File: config.mk
export PLATFORM = ihp-sg13g2
export DESIGN_NAME = framing_tx_arbiter
export DESIGN_NICKNAME = d
export VERILOG_FILES = /design/src/rtl/framing_pkg.sv /design/src/rtl/framing_rr_arbiter.sv /design/src/rtl/framing_tx_arbiter.sv
export SDC_FILE = /design/constraint.sdc
export NUM_CORES = 1
export LEC_CHECK = 0
export BUFFER_PORTS_ARGS = -buffer_cell sg13g2_buf_2
export CAP_MARGIN = 20
export CORE_AREA = 25 25 88 91
export DETAILED_ROUTE_END_ITERATION = 10
export DIE_AREA = 0 0 113 116
export GPL_TIMING_DRIVEN = 0
export HOLD_SLACK_MARGIN = 0.08
export PLACE_DENSITY = 0.66
export SLEW_MARGIN = 20
export SYNTH_ARGS = -nofsm -noshare
export SYNTH_HDL_FRONTEND = slang
export SYNTH_SLANG_ARGS = --single-unit
File: constraint.sdc
create_clock -name aclk -period 0.9 [get_ports aclk]
set_input_delay 0.09 -clock aclk [delete_from_list [all_inputs] [get_ports aclk]]
set_output_delay 0.09 -clock aclk [all_outputs]
set_load 0.02 [all_outputs]
File: src/rtl/framing_pkg.sv
// Shared types and helpers for the framing transmit-side blocks.
// Holds the arbiter FSM encoding and the index-width helper.
package framing_pkg;

    localparam int HDR_WIDTH = 8;

    typedef enum logic [1:0] {
        ST_IDLE   = 2'd0,
        ST_HEADER = 2'd1,
        ST_DATA   = 2'd2
    } state_t;

    // A one-port arbiter still needs a 1-bit index signal.
    function automatic int clog2_min1(input int n);
        return (n <= 2) ? 1 : $clog2(n);
    endfunction

endpackage

File: src/rtl/framing_rr_arbiter.sv
// Round-robin request picker: searches req starting at rr_ptr, wrapping.
// rr_ptr moves to the port after last_grant whenever advance is strobed.
module framing_rr_arbiter
    import framing_pkg::*;
#(
    parameter int NUM_PORTS = 4
) (
    input  logic                                aclk,
    input  logic                                aresetn,
    input  logic [NUM_PORTS-1:0]                req,
    input  logic                                advance,
    input  logic [clog2_min1(NUM_PORTS)-1:0]    last_grant,
    output logic                                hit,
    output logic [clog2_min1(NUM_PORTS)-1:0]    winner
);

    localparam int IDW = clog2_min1(NUM_PORTS);

    logic [IDW-1:0] rr_ptr;

    always_ff @(posedge aclk or negedge aresetn) begin
        if (!aresetn) begin
            rr_ptr <= '0;
        end else if (advance) begin
            if (last_grant == IDW'(NUM_PORTS - 1))
                rr_ptr <= '0;
            else
                rr_ptr <= last_grant + IDW'(1);
        end
    end

    // First set request at or after rr_ptr, modulo NUM_PORTS.
    always_comb begin
        int idx;
        hit    = 1'b0;
        winner = '0;
        idx    = 0;
        for (int off = 0; off < NUM_PORTS; off++) begin
            idx = int'(rr_ptr) + off;
            if (idx >= NUM_PORTS)
                idx = idx - NUM_PORTS;
            if (!hit && req[idx]) begin
                hit    = 1'b1;
                winner = IDW'(idx);
            end
        end
    end

endmodule

File: src/rtl/framing_tx_arbiter.sv
// Frame-atomic round-robin mux of NUM_PORTS byte streams onto the framing
// block's tx_frame input, optionally prefixing each frame with its port index.
module framing_tx_arbiter
    import framing_pkg::*;
#(
    parameter int NUM_PORTS = 4,
    parameter int ID_HEADER = 1
) (
    input  logic                                aclk,
    input  logic                                aresetn,
    input  logic [NUM_PORTS-1:0]                s_tvalid,
    output logic [NUM_PORTS-1:0]                s_tready,
    input  logic [8*NUM_PORTS-1:0]              s_tdata,
    input  logic [NUM_PORTS-1:0]                s_tlast,
    output logic                                m_tvalid,
    input  logic                                m_tready,
    output logic [HDR_WIDTH-1:0]                m_tdata,
    output logic                                m_tlast,
    output logic                                busy,
    output logic [clog2_min1(NUM_PORTS)-1:0]    cur_port
);

    localparam int IDW = clog2_min1(NUM_PORTS);

    state_t         state;
    state_t         state_nxt;
    logic [IDW-1:0] grant;
    logic           hit;
    logic [IDW-1:0] winner;
    logic           advance;

    logic           sel_valid;
    logic [7:0]     sel_data;
    logic           sel_last;

    framing_rr_arbiter #(
        .NUM_PORTS (NUM_PORTS)
    ) u_rr (
        .aclk       (aclk),
        .aresetn    (aresetn),
        .req        (s_tvalid),
        .advance    (advance),
        .last_grant (grant),
        .hit        (hit),
        .winner     (winner)
    );

    // Explicit compare-mux keeps non-power-of-two port counts in range.
    always_comb begin
        sel_valid = 1'b0;
        sel_data  = 8'h00;
        sel_last  = 1'b0;
        for (int i = 0; i < NUM_PORTS; i++) begin
            if (grant == IDW'(i)) begin
                sel_valid = s_tvalid[i];
                sel_data  = s_tdata[8*i +: 8];
                sel_last  = s_tlast[i];
            end
        end
    end

    assign advance = (state == ST_DATA) && sel_valid && m_tready && sel_last;

    always_ff @(posedge aclk or negedge aresetn) begin
        if (!aresetn) begin
            state <= ST_IDLE;
            grant <= '0;
        end else begin
            state <= state_nxt;
            if (state == ST_IDLE && hit)
                grant <= winner;
        end
    end

    always_comb begin
        state_nxt = state;
        m_tvalid  = 1'b0;
        m_tdata   = '0;
        m_tlast   = 1'b0;
        s_tready  = '0;
        case (state)
            ST_IDLE: begin
                if (hit)
                    state_nxt = (ID_HEADER != 0) ? ST_HEADER : ST_DATA;
            end
            ST_HEADER: begin
                m_tvalid = 1'b1;
                m_tdata  = HDR_WIDTH'(grant);
                if (m_tready)
                    state_nxt = ST_DATA;
            end
            ST_DATA: begin
                m_tvalid = sel_valid;
                m_tdata  = sel_data;
                m_tlast  = sel_last;
                for (int i = 0; i < NUM_PORTS; i++)
                    s_tready[i] = m_tready && (grant == IDW'(i));
                if (advance)
                    state_nxt = ST_IDLE;
            end
            default: state_nxt = ST_IDLE;
        endcase
    end

    assign busy     = (state != ST_IDLE);
    assign cur_port = grant;

endmodule

# ---- Word level (Yosys, flattened, before mapping)
# Index checks and enable logic that the tools add are counted.
# Widths: inputs -> output; s select.
dict set report totals {
  register_bits 6
  latch_bits 0
  mem_bits_rw 0
  rom_bits 0
  elab_cells 90
  memories 0
}
dict set report op_classes {
  addsub 8
  multipliers 0
  n_div 0
  n_lt_le_gt_ge 8
  eq_ne 8
  shifts 0
  n_mux 45
  n_bitwise 0
  reduce_logical 18
}
# operator n
set op_table {}
lappend op_table {{$lt 32x4->1 const B} 4}
lappend op_table {{$mux 32} 4}
lappend op_table {{$ge 32x4->1 const B} 3}
lappend op_table {{$sub 32x4->32 const B} 3}
lappend op_table {{$mux 8} 4}
lappend op_table {{$mux 1} 21}
lappend op_table {{$mux 2} 8}
lappend op_table {{$pmux 8 s2} 1}
lappend op_table {{$logic_and 1x1->1} 11}
lappend op_table {{$bmux 1 s2} 4}
lappend op_table {{$add 2x2->3 const B} 2}
lappend op_table {{$eq 2x2->1 const B} 3}
lappend op_table {{$ne 2x2->1 const B} 3}
lappend op_table {{$pmux 2 s3} 1}
lappend op_table {{$eq 2x1->1 const B} 2}
lappend op_table {{$logic_not 2->1} 2}
lappend op_table {{$mux 4} 1}
lappend op_table {{$sub 2x3->4 const B} 1}
lappend op_table {{$add 2x1->3 const B} 1}
lappend op_table {{$ge 2x3->1 const B} 1}
lappend op_table {{$logic_not 1->1} 3}
lappend op_table {{$reduce_and 3->1} 1}
lappend op_table {{$add 2x1->2 const B} 1}
lappend op_table {{$pmux 1 s2} 1}
lappend op_table {{$reduce_bool 2->1} 1}

# ---- Logic depth before layout (Yosys ltp)
dict set report logic_depth {
  word_depth 17
  ltp_mapped 5
  ltp_nobuf 4
}

# ---- Cells and area by module
# From an unflattened synthesis, not the netlist that was laid out.
dict set report hier_totals {
  cells_unflattened 71
  area_unflattened_um2 1290.0
}
# module n_inst cells_per_inst area_each_um2 seq_area_each_um2
set modules_own_cells {}
lappend modules_own_cells {framing_tx_arbiter 1 51 1012.4 196.0}
lappend modules_own_cells {framing_rr_arbiter 1 20 277.6 98.0}

# ---- Least setup slack after synthesis
# No wires, ideal clock.
dict set report synth_timing {
  kind {register -> output}
  startpoint {register grant[1], in the netlist cur_port[1]}
  endpoint {output m_tdata[2]}
  t_arrival_ps 886
  required_time_ps 810
  slack_ps -76
  stages_incl_launch_ff 5
  path_cell_list {dfrbpq_1 -> buf_16 -> buf_2 -> mux4_1 -> and2_1}
}
dict set report synth_between {
  elab_chain_cells 6
}
# element line_no
set synth_lines {}
lappend synth_lines {{from (decl)} framing_tx_arbiter.sv:27} ;# logic [IDW-1:0] grant;
lappend synth_lines {{from (signal assigned)} framing_tx_arbiter.sv:71} ;# grant <= winner;
lappend synth_lines {{$logic_not 2->1} framing_tx_arbiter.sv:54} ;# if (grant == IDW'(i)) begin
lappend synth_lines {{$mux 8 (3 in a row)} framing_tx_arbiter.sv:54}
lappend synth_lines {{$mux 8 (*)} framing_tx_arbiter.sv:54}
lappend synth_lines {{$pmux 8 s2 (*)} framing_tx_arbiter.sv:81} ;# case (state)
lappend synth_lines {{to (decl)} framing_tx_arbiter.sv:17} ;# output logic [HDR_WIDTH-1:0] m_tdata,
# Mark *: on every way between the ends. The rest lies on a longest branch, timed or not.

# ---- Worst setup path after layout
dict set report layout_timing {
  startpoint {register grant[1], in the netlist cur_port[1]}
  endpoint {output m_tdata[4]}
}
# Same word-level chain as after synthesis.

==> reports/metrics.sh <==
ANT_DIODES=0
SYN-CELL-AREA_UM2=1248
CHIPHEIGHT_UM=116
VIOLATED_CHECKS='setup timing'
SYNTH.LARGEST_AREA_CELL='mux4_1'
FP.DIEW_UM=113
POST_SYNTH_MAIN_AREA_CONTRIBUTORS='mux4_1, dfrbpq_1, and2_1'
SYNTHMOSTINSTANTIATEDCELL='mux4_1'
CP_DATA_REQUIRED_TIME_NS=0.81
REG2REG_SLACK_NS=-0.08
GRT_ANTENNA_BEFORE_REPAIR=0
DRT_WL_TOTAL_UM=4804
STD_CELL_ROWS=17
DRT_FIRST_PASS_ITERS=4
WORSTSETUPENDPOINTTYPE='output port'
ROUTE.VIAS.TOTAL=867
CRIT_PATH_LAUNCH_TYPE='flip-flop'
DRIVE_GT1_SHARE_PCT=58.28
DESIGN_AREA_UM2=2328
SETUP_VIOL=16
ROUTED_LEN_INST_UM=31.81
SYNTH.YOSYS.SEQ_AREA_SHARE_PCT=23.55
COUNT_OF_DIFFERENT_CELL_MASTERS_AFTER_SYNTHESIS=25
SYNTH_AREA_PER_CELL_UM2=17.34
GRT_PASS1_VIAS=804
WORST_SKEW_PAIR.LATE_LATENCY_NS=0.14
TRITONCTS_CLOCK_TREE='done'
GRT.OVERFLOW.TOTAL=0
HPWL_UM=3688
DESIGN.FINAL.NETS=196
FINAL_MAX_SLEW_VIOL_COUNT=0
SEQUENTIAL_AREA_UM2=299.4
POWER.SWITCHING_mW=1.022
POWER.SEQUENTIAL.FRACTION_PCT=20.0
CLKPWRFRAC_PCT=3.8
DRCVIOLATIONCOUNT=0
DESIGN.DIE.AREA_UM2=13110
HTREEDEPTH=1
CP.ARRIVAL_NS=0.96
P_LEAK_nW=131.2
TOTAL_ROUTING_USAGE_GR_PCT=4.689
HOLD_VIOLATIONS_FINAL=0
RATIO_OF_ROUTED_VIAS_TO_STANDARD_CELLS=5.742
CORE_AREA_UM2=4010
TOTAL_POWER_mW=3.229
NUMPLACEDINSTANCES=134
MAX-CAP-VIOLATIONS=0
MAX_FREQ_MHz=953.2
YOSYS_WARNINGS=1
CRIT_PATH_MAX_FANOUT=4
FANOUT_VIOLATIONS=0
SYNTH_NETS=115
FINAL.MIN_CLOCK_PERIOD_NS=1.049
PORT_BUFFERS=59
MAXIMUM_CLOCK_INSERTION_BUFFER_COUNT=2
YS_DOMINANT_REG_CELL='dfrbpq_1'
NUM_TAP_CELLS=0
P_SW_SHARE_PCT=31.64
SYNTH_CELLS=72
SYNTH_TOP_CELL_AREA_SHARE_PCT=30.53
P_INT_mW=2.207
TRITONCTS.NUM_BUFFERS=3
YOSYS-TOP-CELLS-COUNT='mux4_1, and2_1, inv_1'
INITIAL_UTILIZATION_PCT=31.13
NUMCLOCKSINKS=6
GRT_PASS1_WL_UM=6393
WORSTMARGINPINSLEW_NS=0.2375
HOLD_PATH_CLASS='in2async'
AREA_OF_THE_MULTI_INPUT_GATES_UM2=854.6
MAXIMUM_NUMBER_OF_PINS_ON_ONE_NET_BEFORE_GLOBAL_ROUTE_REPAIR=9
CTSHOLDBUFFERS=0
OUTCOME='complete, but fails checks'
N_FILL_CELL=219
PORTION_OF_TOTAL_POWER_ATTRIBUTED_TO_COMBINATIONAL_LOGIC_PCT=76.2
POSTROUTEANTENNANETS=0
DRT_ITER0_DRC=70
CTS_ROOT_BUF='buf_2'
SLEW_HEADROOM_PCT=90.53
SYNTH-SEQ-CELLS=6
POST-ROUTE-UTIL_PCT=58.05
CRIT_TYPE='reg2out'
VDD_IR_DROP_MAX_mV=7.042
STDCELL_COUNT=151
TOTAL_POWER_PER_UNIT_CELL_AREA_nW_PER_UM2=1387
SETUP_SKEW_AFTER_LAYOUT_NS=0.003457
POST-ROUTE-PERIOD-UTIL_PCT=116.6
BOUNDARYPINS=60
GRT_SETUP_UNREPAIRED='yes'
LAYOUT-AREA-OVERHEAD-VS-SYNTH_PCT=86.48
PLACEMENT.CELL_AREA_UM2=1814
CTS.CLK_SLEW.WORST_PATHS_NS=0.04
FINALWEIGHTEDCONGESTION=0.5476
FINAL_CRITICAL_PATH_SETUP_SLACK_NS=-0.1491
FIN_WORST_HOLD_SLACK_NS=0.1679
==> routing by layer <==
layer | wire length, um | track usage [%] | part of all wire [%] | vias up
Metal3 | 1629 | 5.991 | 34 | 26
Metal4 | 178 | 0 | 3.7 | 0
Metal2 | 2996 | 13.54 | 62 | 402
Metal1 | - | - | - | 439
Metal5 | 0 | 0 | 0 | -
==> metrics by stage <==
stage / setup WS (ns) / setup TNS, ns
floorplan: -0.02006 / -0.03453
global placement: -0.05464 / -0.3451
detailed placement: -0.2770 / -2.125
CTS: -0.1528 / -1.837
global route: -0.1991 / -2.511
finish: -0.1491 / -1.591
==> cell usage in the layout (no fill, tap or decap), types with 4 or more instances in the layout <==
cell / n
a21oi_1: 4
and2_1: 8
buf_1: 8
buf_16: 4
buf_2: 55
buf_8: 16
inv_1: 6
mux4_1: 10
o21ai_1: 4
==> cells by family after synthesis <==
family / share of synthesized area, %
flip-flops: 23.55
AO/OA/AOI/OAI: 9.439
XOR/XNOR: 1.163
AND/OR/NAND/NOR: 20.35
buffers and inverters: 10.61
multiplexers: 34.89
==> power groups by stage <==
stage	Combinational, mW	Clock (mW)	Sequential [mW]
6_report	2.46	0.122	0.647
5_1_grt	2.58	0.137	0.665
4_1_cts	2.13	0.125	0.635
3_5_place_dp	1.62	0	0.631
3_3_place_gp	1.56	0	0.629
2_1_floorplan	1.17	0	0.639
==> sequential cells by signal (all words and copies together), names as in the netlist <==
| signal | cells |
|---|---|
| u_rr.rr_ptr | 2 |
| state | 2 |
| cur_port | 2 |
==> final timing paths <==
kind | depth (start not counted) | to | startpoint
max | 5 | m_tdata[4] | cur_port[1]$_DFFE_PN0P_
min | 1 | cur_port[1]$_DFFE_PN0P_ | aresetn
max reg2reg | 6 | u_rr.rr_ptr[1]$_DFFE_PN0P_ | cur_port[1]$_DFFE_PN0P_
min reg2reg | 2 | u_rr.rr_ptr[0]$_DFFE_PN0P_ | u_rr.rr_ptr[0]$_DFFE_PN0P_
max in group asynchronous | 1 | cur_port[0]$_DFFE_PN0P_ | aresetn
min in group aclk | 3 | state[1]$_DFFE_PN0P_ | m_tready
==> critical path, cell delays in order (launching register included) <==
cell and delay (ns):
dfrbpq_2 0.23, buf_2 0.11, buf_8 0.07, mux4_1 0.21, and2_1 0.10, buf_8 0.09
==> timing repair <==
action | 4_1_cts | 5_1_grt
endpoints found under the setup margin | 19 | 18
cloned | 0 | 0
setup buffers | 6 | 9
gates resized for setup | 25 | 17
pin swaps | 7 | 7
==> area by class of cell <==
type | count | share of cell area, %
buffer | 4 | 4.365
inverter | 7 | 1.871
timing repair buffer | 77 | 43.02
sequential | 6 | 12.86
multi-input combinational | 54 | 36.71
clock buffer | 3 | 1.169
Note: power is estimated with default switching activity, not from simulation.
